**src/rtl/load_store_unit.sv**
```systemverilog
// Memory-stage load/store unit: formats ALU addresses and store data for a
// variable-latency data port and returns extended load data or a fault.
module load_store_unit #(
    parameter int TIMEOUT_CYCLES = 16
) (
    input  logic        clk,
    input  logic        rst,
    input  logic        req_valid,
    output logic        req_ready,
    input  logic        req_we,
    input  logic [1:0]  req_size,
    input  logic        req_unsigned,
    input  logic [31:0] req_addr,
    input  logic [31:0] req_wdata,
    output logic        mem_req,
    output logic        mem_we,
    output logic [31:0] mem_addr,
    output logic [31:0] mem_wdata,
    output logic [3:0]  mem_wstrb,
    input  logic        mem_ack,
    input  logic [31:0] mem_rdata,
    output logic        resp_valid,
    output logic [31:0] resp_data,
    output logic        resp_fault,
    input  logic        resp_ready,
    output logic [1:0]  dbg_state
);
    // Handshakes: a transfer happens on a rising edge where valid & ready are
    // both high; valid and its payload stay stable until that edge.
    typedef enum logic [1:0] {
        S_IDLE = 2'd0,
        S_MEM  = 2'd1,
        S_RESP = 2'd2
    } state_t;

    localparam int CW = (TIMEOUT_CYCLES > 2) ? $clog2(TIMEOUT_CYCLES) : 1;
    localparam logic [CW-1:0] T_LAST = CW'(TIMEOUT_CYCLES - 1);

    state_t        state, state_nxt;
    logic [CW-1:0] cnt;
    logic [1:0]    cap_size;
    logic [1:0]    cap_lane;
    logic          cap_unsigned;
    logic          misaligned;
    logic [31:0]   wdata_fmt;
    logic [3:0]    wstrb_fmt;
    logic [7:0]    ld_byte;
    logic [15:0]   ld_half;
    logic [31:0]   load_ext;

    assign req_ready  = (state == S_IDLE) && !rst;
    assign mem_req    = (state == S_MEM);
    assign resp_valid = (state == S_RESP);
    assign dbg_state  = state;

    always_comb begin
        case (req_size)
            2'b00:   misaligned = 1'b0;
            2'b01:   misaligned = req_addr[0];
            2'b10:   misaligned = |req_addr[1:0];
            default: misaligned = 1'b1;
        endcase
    end

    always_comb begin
        case (req_size)
            2'b00: begin
                wdata_fmt = {4{req_wdata[7:0]}};
                wstrb_fmt = 4'b0001 << req_addr[1:0];
            end
            2'b01: begin
                wdata_fmt = {2{req_wdata[15:0]}};
                wstrb_fmt = req_addr[1] ? 4'b1100 : 4'b0011;
            end
            default: begin
                wdata_fmt = req_wdata;
                wstrb_fmt = 4'b1111;
            end
        endcase
    end

    always_comb begin
        ld_byte = mem_rdata[{cap_lane, 3'b000} +: 8];
        ld_half = cap_lane[1] ? mem_rdata[31:16] : mem_rdata[15:0];
        case (cap_size)
            2'b00:   load_ext = {{24{~cap_unsigned & ld_byte[7]}}, ld_byte};
            2'b01:   load_ext = {{16{~cap_unsigned & ld_half[15]}}, ld_half};
            default: load_ext = mem_rdata;
        endcase
    end

    always_ff @(posedge clk or posedge rst) begin
        if (rst) state <= S_IDLE;
        else     state <= state_nxt;
    end

    always_comb begin
        state_nxt = state;
        case (state)
            S_IDLE: if (req_valid) state_nxt = misaligned ? S_RESP : S_MEM;
            S_MEM:  if (mem_ack || cnt == T_LAST) state_nxt = S_RESP;
            S_RESP: if (resp_ready) state_nxt = S_IDLE;
            default: state_nxt = S_IDLE;
        endcase
    end

    always_ff @(posedge clk or posedge rst) begin
        if (rst) begin
            cnt          <= '0;
            cap_size     <= 2'b00;
            cap_lane     <= 2'b00;
            cap_unsigned <= 1'b0;
            mem_we       <= 1'b0;
            mem_addr     <= 32'h0;
            mem_wdata    <= 32'h0;
            mem_wstrb    <= 4'h0;
            resp_data    <= 32'h0;
            resp_fault   <= 1'b0;
        end else begin
            case (state)
                S_IDLE: if (req_valid) begin
                    cnt          <= '0;
                    cap_size     <= req_size;
                    cap_lane     <= req_addr[1:0];
                    cap_unsigned <= req_unsigned;
                    if (misaligned) begin
                        resp_data  <= 32'h0;
                        resp_fault <= 1'b1;
                    end else begin
                        mem_we    <= req_we;
                        mem_addr  <= {req_addr[31:2], 2'b00};
                        mem_wdata <= wdata_fmt;
                        mem_wstrb <= req_we ? wstrb_fmt : 4'b0000;
                    end
                end
                S_MEM: begin
                    // Ack takes priority over a timeout in the same cycle.
                    if (mem_ack) begin
                        resp_data  <= mem_we ? 32'h0 : load_ext;
                        resp_fault <= 1'b0;
                    end else if (cnt == T_LAST) begin
                        resp_data  <= 32'h0;
                        resp_fault <= 1'b1;
                    end else begin
                        cnt <= cnt + CW'(1);
                    end
                end
                default: ;
            endcase
        end
    end
endmodule

```
**config.mk**
```make
export PLATFORM = ihp-sg13g2
export DESIGN_NAME = load_store_unit
export DESIGN_NICKNAME = d
export VERILOG_FILES = /design/src/rtl/load_store_unit.sv
export SDC_FILE = /design/constraint.sdc
export NUM_CORES = 1
export LEC_CHECK = 0
export ABC_AREA = 1
export BUFFER_PORTS_ARGS = -buffer_cell sg13g2_buf_2
export CAP_MARGIN = 10
export CORE_ASPECT_RATIO = 1.25
export CORE_MARGIN = 20
export CORE_UTILIZATION = 46
export CTS_CLUSTER_DIAMETER = 120
export DETAILED_ROUTE_END_ITERATION = 12
export HOLD_SLACK_MARGIN = 0.03
export PLACE_DENSITY_LB_ADDON = 0.3
export SLEW_MARGIN = 40
export SYNTH_ARGS = -nofsm -noshare
export SYNTH_HDL_FRONTEND = slang
export SYNTH_SLANG_ARGS = --single-unit
```
**constraint.sdc**
```tcl
create_clock -name clk -period 2.25 [get_ports clk]
set_input_delay 0.1125 -clock clk [delete_from_list [all_inputs] [get_ports clk]]
set_output_delay 0.1125 -clock clk [all_outputs]
set_load 0.03 [all_outputs]
```
Word-level counts from Yosys, hierarchy flattened
Index checks and enable logic that the tools add are counted.
Widths: inputs -> output; s select.
{ "word_totals": {"register_bits": 111, "latch_bits": 0, "ram_bits": 0, "romBits": 0, "in_bits": 105, "out_inout_bits": 107, "elab_cells": 71, "memories": 0} }
{ "classes": {"addsub": 1, "n_mul": 0, "n_div": 0, "magnitude_cmp": 0, "n_eq_ne": 13, "shifts": 2, "n_mux": 27, "n_bitwise": 4, "n_reduce_logical": 13} }
{ "ops": {"columns": ["cell", "n"], "rows": [
  ["$pmux 32 s2", 3],
  ["$mux 32", 5],
  ["$shiftx 32x6->8", 1],
  ["$mux 4", 5],
  ["$mux 16", 1],
  ["$pmux 4 s2", 2],
  ["$mux 2", 4],
  ["$ne 2x2->1 const B", 4],
  ["$reduce_and 4->1", 2],
  ["$eq 2x1->1 const B", 3],
  ["$logic_not 2->1", 3],
  ["$pmux 2 s3", 1],
  ["$reduce_and 3->1", 2],
  ["$add 4x1->4 const B", 1],
  ["$eq 2x2->1 const B", 2],
  ["$eq 4x4->1 const B", 1],
  ["$mux 1", 4],
  ["$ne 2x1->1 const B", 2],
  ["$shl 1x2->4 const A", 1],
  ["$ne 3x1->1 const B", 1],
  ["$pmux 1 s3", 1],
  ["$and 1x1->1", 2],
  ["$not 1->1", 2],
  ["$pmux 1 s2", 1],
  ["6 further kinds", 6]
]} }

Depth between registers and ports, before layout
Gate-level depths: netlist (run 1).
{ "logic_depth": {"depth_word": 6, "ltp_mapped": 11, "mapped_depth_nobuf": 9} }

Worst setup path after synthesis (run 1)
No wires, ideal clock.
{ "synth_timing": {"path_type": "flip-flop to flip-flop", "from": "register state[0] (netlist: dbg_state[0])", "to": "register resp_data[20]", "setup_time_ns": 0.117, "arrival_ns": 1.108, "setup_slack_ns": 1.025, "stages_incl_launch_ff": 10, "path_buffers": 2, "path_cell_list": "dfrbpq_1 nor2b_2 nand2_1 a21oi_1 a21oi_1 nand2_1 buf_2 buf_2 nand2_1 nand2_2"} }
{ "synth_between": {"elab_chain_cells": 3, "elab_cells_between_ends": 8, "cone_classes": "eq/ne (4); mux (1); reduce/logical (3)"} }
{ "synth_rtl": {"columns": ["element", "line_no", "source"], "rows": [
  ["start: declaration", "39", "state_t state, state_nxt;"],
  ["start signal: assignment", "94", "else state <= state_nxt;"],
  ["$eq 2x1->1 (*)", null, null],
  ["named net mem_req", "15", "output logic mem_req,"],
  ["$ne 3x1->1 (no line) or $reduce_bool 2->1 (tied branches)", null, null],
  ["$reduce_and 4->1 (no line)", null, null],
  ["end signal: assignment", "139", "resp_data <= mem_we ? 32'h0 : load_ext;"],
  ["end: declaration", "23", "output logic [31:0] resp_data,"]
]} }
Mark *: on every way through the listed nets, which the timed path passes. The rest lies on a longest branch.
A chain may end at the register's enable or synchronous reset.

Final worst setup path (run 1)
{ "layout_timing": {"from": "register state[1] (netlist: dbg_state[1])", "to": "register mem_addr[8]"} }
{ "layout_between": {"elab_chain_cells": 2} }
{ "layout_rtl": {"columns": ["element", "line_no", "source"], "rows": [
  ["$logic_not 2->1", "120", "case (state)"],
  ["$reduce_and 3->1 (no line)", null, null],
  ["end signal: assignment", "131", "mem_addr <= {req_addr[31:2], 2'b00};"],
  ["end: declaration", "17", "output logic [31:0] mem_addr,"]
]} }
No other way between the ends.

==> results of run 1 <==
[what timing repair did]
item	CTS	global route
setup buffers	0	0
hold buffers	44	0
endpoints found under the hold margin	44	0
[stage by stage]
stage	setup slack [ns]	std cells
floorplan	0.02436	595
global placement	0.7309	830
detailed placement	0.6252	830
CTS	0.5936	892
global route	0.4651	892
finish	0.6124	892
[synth_stat cells]
cell / number / area (µm²)
nand2_1: 188 / 1364
dfrbpq_1: 111 / 5438
o21ai_1: 59 / 535.2
mux2_1: 47 / 852.8
inv_1: 35 / 190.5
a21oi_1: 25 / 226.8
nand3_1: 23 / 208.7
nand2_2: 18 / 196.0
buf_1: 15 / 108.9
nor2_1: 12 / 87.09
nor2b_1: 11 / 99.79
nand2b_1: 10 / 90.72
buf_2: 9 / 81.65
a22oi_1: 7 / 75.94
buf_4: 7 / 101.6
a21o_1: 4 / 50.80
buf_8: 4 / 94.35
nand3b_1: 2 / 25.40
nor3_2: 2 / 32.66
and2_1: 1 / 9.072
nor2_2: 1 / 10.89
nor2b_2: 1 / 12.70
nor3_1: 1 / 9.072
tielo: 1 / 7.258
[metal layers]
layer / global-route usage / share of wire / up-vias
Metal5: 0 / 0 / -
Metal1: - / - / 2606
Metal2: 0.2454 / 0.54 / 2259
Metal4: 0.001026 / 0.033 / 0
Metal3: 0.1439 / 0.43 / 126
[worst max-delay path: cells and delay by family, from the launching register on]
| family | cells | cell delay (ns) |
|---|---|---|
| DFF | 1 | 0.22 |
| buffers and inverters | 3 | 0.50 |
| and+or+nand+nor | 3 | 0.60 |
| muxes | 1 | 0.19 |
[worst max path at each step]
stage	end
floorplan	cap_lane[0]
global placement	mem_addr[12]
detailed placement	mem_addr[9]
CTS	mem_addr[9]
global route	mem_addr[8]
finish	mem_addr[8]
[area by class of cell]
class / instances / area [µm²] / share of cell area
Sequential cell: 111 / 5438 / 0.4073
Multi-Input combinational cell: 412 / 3888 / 0.2912
Timing Repair Buffer: 314 / 3066 / 0.2297
Clock buffer: 17 / 749.3 / 0.05612
Inverter: 35 / 190.5 / 0.01427
Tie cell: 2 / 14.52 / 0.001087
Clock inverter: 1 / 5.443 / 0.0004077
[power by group]
group          internal, mW  switching (mW)
Combinational          1.02            1.62
Sequential             3.72           0.305
Clock                  1.06           0.533
[sequential cells by signal, summed over array words and instances (netlist names)]
register and cells:
cap_lane 2, cap_size 2, cap_unsigned 1, cnt 4, dbg_state 2, mem_addr 30
mem_wdata 32, mem_we 1, mem_wstrb 4, resp_data 32, resp_fault 1
[kinds of logic after synthesis]
logic type | after synthesis | share of synthesized area
simple gates | 270 | 0.2166
mux | 47 | 0.08605
compound gates | 95 | 0.08969
flops | 111 | 0.5487
other cells | 1 | 0.0007324
buf+inv | 70 | 0.05822
[placed cells by master, fill, tap and decap left out]
cell type / netlist / final
buf_2: 9 / 214
nand2_1: 188 / 188
dfrbpq_1: 111 / 111
o21ai_1: 59 / 59
buf_1: 15 / 56
mux2_1: 47 / 47
dlygate4sd3_1: 0 / 44
inv_1: 35 / 36
a21oi_1: 25 / 25
nand3_1: 23 / 23
nand2_2: 18 / 18
buf_16: 0 / 16
nor2_1: 12 / 12
nor2b_1: 11 / 11
nand2b_1: 10 / 10
a22oi_1: 7 / 7
a21o_1: 4 / 4
nor3_2: 2 / 2
nand3b_1: 2 / 2
tielo: 1 / 2
nor2b_2: 1 / 1
nor2_2: 1 / 1
and2_1: 1 / 1
nor3_1: 1 / 1
buf_8: 4 / 1
==> reports/results.ini, run 1 <==
[floorplanning]
nWellTaps=0
die-area_mm2=0.03496
die_width_um=171.3
rows=42
top_level_ports=212
fp.dieH_um=204.1
core_mm2=0.02080
start_util=0.4764

[route]
drc_errors=0
dr.pass1.iters=4
routed_wl_um=24760
vias_per_cell=5.595
vias=4991
drtIter0Drc=308
postRouteAntennaNets=0
dr_wl_metal3_um=10650
wl_metal4_um=824
wl_per_cell_um=27.75
drt-metal2-wl_um=13280

[setup_path]
crit_type=flip-flop to flip-flop
reg2reg_slack_ns=0.61
reg2reg_from=dbg_state[1]
startpoint_type=flip-flop
cp_max_fo=8
rr_worst_depth=7
crit_arrival_ns=1.81
worst_r2r_endpoint=mem_addr[8]
critPathCaptureType=flip-flop
critPathLaunch=dbg_state[1]
worstPathRequired_ns=2.42
worstPathCellList=nor2_1 -> nand2_1 -> inv_1 -> nand3b_1 -> buf_2 -> buf_1 -> mux2_1
critPathMaxStageDelay_ns=0.31
critPathSlowestCell=nand3b_1

[cells_and_area]
nets=998
syn_to_final_growth_pct=34.73
design_area_mm2=0.01335
nFillCells=1037
fin_util=0.6418
diodes=0
drive_above_1_share=0.2836

[power]
peakVddDrop_mv=10.83
p_per_area_mw_per_mm2=618.2
power_mw=8.254
p_leak_nw=571.5

[sta]
finalSetupViolCount=0
hold_viol_final=0
post-route-min-period_ns=1.638
slew_viol_final=0
finalCritPeriodShare=0.7278
fmax_mhz=610.6
tns_ns=0
worst_slew_pin_slew_ns=0.3719
fin_hold_ws_ns=0.05212
slew_headroom=0.8517
finClkSkew_ns=0.007113
drv_fanout=1
rsz0062_at_grt=false

[yosys]
synth_cells=594
ys_warn_count=1
synth_area_per_cell_um2=16.68
netlist_area_mm2=0.009910
ys_seq_area_frac=0.5487
ys_types=24
ys_seq_elements=111

[clocking]
root_buffer=buf_8
clk_pin_slew_ns=0.03
clk_path_buf_depth=2
clk_latency_ns=0.30
cts_resized=0
cts_buffers=17
cts_sinks=111
cts_tree=built
ctsHtreeMaxLevel=4

[flow_run]
cap_violations=0

[global_route]
grt_pass1_wl_um=37090
grt_use_total=0.09497
grt_max_degree=17
grt_pass1_vias=5200
antenna_found_initial=0
grt-ovfl-total=0

[worst_hold_path]
hp-class=primary input to flip-flop
hold_end=mem_wdata[27]
hold_path_depth=3
min_from=req_wdata[11]

[run_status]
status=complete, but fails checks
violations=fanout limit

[placed_design]
hpwl_um=20160
gp_congestion=0.6067
placed_area_mm2=0.01188
portBuffers=209

Power figures use the tool's default switching activity.
==> inputs of run 2 (changes only) <==
==> constraint.sdc (replaced) <==
create_clock -name clk -period 1.49 [get_ports clk]
set_input_delay 0.0745 -clock clk [delete_from_list [all_inputs] [get_ports clk]]
set_output_delay 0.0745 -clock clk [all_outputs]
set_load 0.03 [all_outputs]
==> run 2 against run 1 <==
The flow still finishes with violations (fanout limit). Count of clock-buffer cells in the layout did not move. Sequential cell count did not move. First-iteration DRC count fell by 0.97%. Sequential power rose by 51%. Worst hold slack got worse by 0.0029 ns. Die area did not move. Wire length rose by 1.7%. Fmax rose by 21%.
==> reports/results.ini, run 2 (synthesis results as in run 1) <==
[setup_path]
worstPathCellList=nor2b_2 -> nand2_1 -> a21oi_1 -> a21oi_1 -> nand2_1 -> buf_1 -> buf_1 -> nand2_1 -> nand2_1
worst_r2r_endpoint=resp_data[28]
critPathMaxStageDelay_ns=0.23  ; -0.08 ns
crit_type=flip-flop to flip-flop
crit_path_frequent_cell=nand2_1
cp_max_fo=8  ; unchanged
rr_worst_depth=9  ; +2
reg2reg_slack_ns=0.14  ; -0.47 ns
reg2reg_from=dbg_state[0]
crit_buf_inv=2  ; -1
worstSetupPathDepth=9  ; +2
worstPathRequired_ns=1.67  ; -0.75 ns
critPathCaptureType=flip-flop
path_delay_family=simple AND/OR/NAND/NOR gates
startpoint_type=flip-flop
endpoint=resp_data[28]
critPathLaunch=dbg_state[0]
critPathSlowestCell=dfrbpq_1
crit_arrival_ns=1.53  ; -0.28 ns

[route]
vias_per_cell=5.733  ; +2.5%
vias=5246  ; +5.1%
routed_wl_um=25180  ; +1.7%
wl_metal4_um=1032  ; +25%
wl_per_cell_um=27.52  ; -0.85%
postRouteAntennaNets=0  ; unchanged
drt-metal2-wl_um=13100  ; -1.3%
dr_wl_metal3_um=11040  ; +3.7%
drc_errors=0  ; unchanged
drtIter0Drc=305  ; -0.97%
dr.pass1.iters=4  ; unchanged

[power]
p_per_area_mw_per_mm2=918.6  ; +49%
pwr-share-seq=0.485  ; -0.003
power_mw=12.53  ; +52%
peakVddDrop_mv=16.42  ; +52%
power_frac_comb=0.323  ; +0.004
swShare=0.2985  ; +0.001190
power.switching_mw=3.740  ; +52%
pwr-share-clk=0.192  ; -0.002
intPower_mw=8.789  ; +52%
p_leak_nw=566.3  ; -0.91%

[sta]
drv_fanout=1  ; unchanged
post-route-min-period_ns=1.351  ; -0.2866 ns
fin_ws_ns=0.1390  ; -0.4734 ns
slew_viol_final=0  ; unchanged
finalSetupViolCount=0  ; unchanged
slew_headroom=0.8620  ; +0.01032
finalCritPeriodShare=0.9067  ; +0.1789
fin_hold_ws_ns=0.04922  ; -0.002895 ns
worst_slew_pin_slew_ns=0.3460  ; -0.02587 ns
fmax_mhz=740.2  ; +21%
rsz0062_at_grt=false
finClkSkew_ns=0.01151  ; +0.004393 ns
hold_viol_final=0  ; unchanged
tns_ns=0  ; unchanged

[worst_hold_path]
min_from=req_wdata[20]
hp-class=primary input to flip-flop

[cells_and_area]
nets=1021  ; +2.3%
mostFrequentLayoutCells=buf_2, nand2_1, dfrbpq_1
fin_util=0.6556  ; +0.01378
instances_no_fill=915  ; +2.6%
diodes=0  ; unchanged
design_area_mm2=0.01364  ; +2.1%
reg.largest.list=mem_wdata (32), resp_data (32), mem_addr (30)
final_common_cell=buf_2
syn_to_final_growth_pct=37.62
drive_above_1_share=0.2765  ; -0.007130

[floorplanning]
nWellTaps=0  ; unchanged
rows=42  ; unchanged
start_util=0.4764  ; unchanged
die-area_mm2=0.03496  ; unchanged
fp.dieH_um=204.1  ; unchanged
die_width_um=171.3  ; unchanged
top_level_ports=212  ; unchanged
core_mm2=0.02080  ; unchanged

[clocking]
clk_latency_ns=0.30  ; about the same
cts_resized=0  ; unchanged
clk_pin_slew_ns=0.03  ; about the same
cts_sinks=111  ; unchanged
cts_buffers=17  ; unchanged
clk_path_buf_depth=2  ; unchanged
post-cts-setup-buffers=0  ; unchanged
ctsHtreeMaxLevel=4  ; unchanged
postCtsHoldBufs=56  ; +27%
root_buffer=buf_8
cts_tree=built

[run_status]
status=complete, but fails checks
violations=fanout limit

[placed_design]
gp_congestion=0.6039  ; -0.46%
place_inst=841  ; +1.3%
portBuffers=209  ; unchanged
hpwl_um=20010  ; -0.75%
placed_area_mm2=0.01197  ; +0.76%
dp_slack_ns=0.1784  ; -0.4468 ns

[global_route]
grt-ovfl-total=0  ; unchanged
grt_use_total=0.09593  ; +0.0009659
grt_pass1_wl_um=37360  ; +0.72%
antenna_found_initial=0  ; unchanged
grt_pass1_vias=5304  ; +2.0%
grt_max_degree=17  ; unchanged

[flow_run]
cap_violations=0  ; unchanged

## run 2: how the worst min path moves through the flow
stage          depth (start not counted)  slack (ns)             to
3_5_place_dp                           3        0.26   cap_unsigned
5_1_grt                                4        0.05  mem_wdata[21]
6_report                               4        0.05  mem_wdata[20]
3_3_place_gp                           3        0.26   cap_unsigned
2_1_floorplan                          2        0.19   cap_unsigned
4_1_cts                                4        0.03  mem_wdata[20]
## run 2: cell type report
| type | count | area [µm²] |
|---|---|---|
| Multi-Input combinational cell | 412 | 3888 |
| Fill cell | 987 | 7165 |
| Clock inverter | 1 | 5.443 |
| Tie cell | 2 | 14.52 |
| Clock buffer | 17 | 749.3 |
| Timing Repair Buffer | 337 | 3351 |
| Inverter | 35 | 192.3 |
| Sequential cell | 111 | 5438 |
## run 2: power groups by stage
stage               Combinational [mW]  Sequential [mW]  Clock (mW)
floorplan                         1.61             6.97           0
CTS                               4.03             6.09        2.45
detailed placement                3.95             6.11           0
global placement                  3.88             6.10           0
global route                      4.35             6.18        2.55
finish                            4.04             6.08        2.41
## run 2: layer usage
layer | global-route usage | part of all wire | up-vias
Metal1 | - | - | 2659
Metal2 | 0.2477 | 0.52 | 2405
Metal3 | 0.1453 | 0.44 | 182
Metal4 | 0.001282 | 0.041 | 0
Metal5 | 0 | 0 | -
## run 2: worst register-to-register path, stage by stage, from the launching register on
cell      delay [ns]
dfrbpq_1        0.23
nor2b_2         0.16
nand2_1         0.08
a21oi_1         0.11
a21oi_1         0.06
nand2_1         0.07
buf_1           0.19
buf_1           0.21
nand2_1         0.08
nand2_1         0.04
==> inputs of run 3 (changes only) <==
--- a/config.mk
+++ b/config.mk
@@ -8,13 +8,12 @@
 export ABC_AREA = 1
 export BUFFER_PORTS_ARGS = -buffer_cell sg13g2_buf_2
 export CAP_MARGIN = 10
-export CORE_ASPECT_RATIO = 1.25
 export CORE_MARGIN = 20
 export CORE_UTILIZATION = 46
 export CTS_CLUSTER_DIAMETER = 120
 export DETAILED_ROUTE_END_ITERATION = 12
 export HOLD_SLACK_MARGIN = 0.03
-export PLACE_DENSITY_LB_ADDON = 0.3
+export PLACE_DENSITY = 0.78
 export SLEW_MARGIN = 40
 export SYNTH_ARGS = -nofsm -noshare
 export SYNTH_HDL_FRONTEND = slang
==> run 3 against run 2 <==
The flow still finishes with violations (fanout limit). Design area about the same. Setup slack better by 0.014 ns. Count of clock-buffer cells in the layout did not move. Final cell count did not move. Die area shrank 0.21%. First-iteration DRC count shrank 2.0%. Clock skew shrank 0.0084 ns. Sequential power barely moved. Critical endpoint is now mem_wdata[28].
==> reports/results.ini, run 3 (synthesis results as in run 1) <==
[run_status]
status=complete, but fails checks
violations=fanout limit

[setup_path]
crit_arrival_ns=1.50  ; -0.03 ns
startpoint_type=primary input
worstPathCellList=dlygate4sd3_1 -> buf_2 -> buf_1 -> nor2_1 -> buf_1 -> nand2_1 -> nand2_1 -> a21oi_1 -> o21ai_1
critPathMaxStageDelay_ns=0.37  ; +0.14 ns
critPathCaptureType=flip-flop
worstPathRequired_ns=1.65  ; -0.02 ns
critPathSlowestCell=dlygate4sd3_1
crit_type=primary input to flip-flop
cp_max_fo=8  ; unchanged

[clocking]
root_buffer=buf_8
clk_pin_slew_ns=0.03  ; about the same
ctsHtreeMaxLevel=4  ; unchanged
cts_buffers=17  ; unchanged
clk_latency_ns=0.29  ; about the same
cts_tree=built
clk_path_buf_depth=2  ; unchanged
cts_sinks=111  ; unchanged

[floorplanning]
die-area_mm2=0.03489  ; -0.21%
die_width_um=186.8  ; +9.0%
fp.dieH_um=186.8  ; -8.5%
top_level_ports=212  ; unchanged
start_util=0.4713  ; -0.005097
core_mm2=0.02103  ; +1.1%
nWellTaps=0  ; unchanged
rows=38  ; -9.5%

[cells_and_area]
mostFrequentLayoutCells=buf_2, nand2_1, dfrbpq_1
final_common_cell=buf_2
syn_to_final_growth_pct=37.55  ; about the same
diodes=0  ; unchanged
design_area_mm2=0.01363  ; about the same
nFillCells=1003  ; +1.6%
nets=1021  ; unchanged
drive_above_1_share=0.2798  ; +0.003279
reg.largest.list=mem_wdata (32), resp_data (32), mem_addr (30)
fin_util=0.6482  ; -0.007359

[sta]
fin_hold_ws_ns=0.04581  ; -0.003411 ns
tns_ns=0  ; unchanged
slew_headroom=0.8527  ; -0.009309
fmax_mhz=747.8  ; +1.0%
post-route-min-period_ns=1.337  ; -0.01375 ns
slew_viol_final=0  ; unchanged
drv_fanout=1  ; unchanged
finalCritPeriodShare=0.8975  ; -0.009229
finalSetupViolCount=0  ; unchanged
hold_viol_final=0  ; unchanged
rsz0062_at_grt=false
finClkSkew_ns=0.003137  ; -0.008369 ns
worst_slew_pin_slew_ns=0.3693  ; +0.02334 ns

[route]
wl_per_cell_um=27.19  ; -1.2%
routed_wl_um=24880  ; -1.2%
top_layer=Metal5
drt-metal2-wl_um=12830  ; -2.1%
dr_wl_metal3_um=11260  ; +2.0%
postRouteAntennaNets=0  ; unchanged
dr.pass1.iters=4  ; unchanged
drtIter0Drc=299  ; -2.0%
vias_per_cell=5.516  ; -3.8%
wl_metal4_um=725  ; -30%
vias=5047  ; -3.8%
drc_errors=0  ; unchanged

[global_route]
antenna_found_initial=0  ; unchanged
grt_use_total=0.09419  ; -0.001746
grt_pass1_vias=5151  ; -2.9%
grt_pass1_wl_um=36630  ; -2.0%
grt-ovfl-total=0  ; unchanged
grt_max_degree=17  ; unchanged

[placed_design]
placed_area_mm2=0.01200  ; +0.21%
gp_congestion=0.6130  ; +1.5%
hpwl_um=19300  ; -3.6%
portBuffers=209  ; unchanged

[power]
peakVddDrop_mv=18.76  ; +14%
p_per_area_mw_per_mm2=918.4  ; about the same
p_leak_nw=580.3  ; +2.5%

[worst_hold_path]
hp-class=primary input to async pin

[flow_run]
cap_violations=0  ; unchanged

## run 3: stage by stage
stage,setup WS (ns),cells,total power [mW]
2_1_floorplan,0.2353,595,8.582
3_3_place_gp,0.2594,843,9.953
3_5_place_dp,0.2194,843,10.02
4_1_cts,0.1998,915,12.56
5_1_grt,0.04779,915,13.07
6_report,0.1527,915,12.52
## run 3: area by class of cell
class | instances | area [µm²] | share of cell area
clock buffers | 17 | 749.3 | 0.05497
clock inverters | 1 | 5.443 | 0.0003993
inverters | 35 | 192.3 | 0.01411
multi-input cells | 412 | 3888 | 0.2852
flip-flops and latches | 111 | 5438 | 0.3989
tie cells | 2 | 14.52 | 0.001065
repair buffers | 337 | 3344 | 0.2453
## run 3: worst paths after layout
kind | startpoint | end | slack, ns | depth (start not counted)
worst min register to register | resp_data[15] | resp_data[15] | 0.29 | 2
min in group clk | req_valid | cnt[3] | 0.05 | 4
worst max-delay path | req_size[1] | mem_wdata[28] | 0.15 | 9
worst min-delay path | rst | cnt[0] | 0.05 | 2
worst max register to register | dbg_state[1] | mem_addr[15] | 0.22 | 8
max in group asynchronous | rst | resp_data[20] | 0.93 | 4
## run 3: routing by layer
layer	track usage	vias to the layer above
Metal4	0.0005216	8
Metal2	0.2338	2256
Metal1	-	2653
Metal5	0	-
Metal3	0.1515	130
## run 3: report_power, final
part | switching (mW) | internal, mW
sequential | 0.429 | 5.62
clock | 0.822 | 1.61
combinational | 2.47 | 1.57
## run 3: critical path, delay by kind of cell
kind	cells	cell delay (ns)
buffers and inverters	4	0.86
and+or+nand+nor	3	0.45
AOI/OAI and AO/OA	2	0.13
## run 3: what timing repair did
action                                 4_1_cts  5_1_grt
setup buffers                                0        0
resized for setup                            0        0
hold buffers                                54        0
endpoints found under the hold margin       55        0
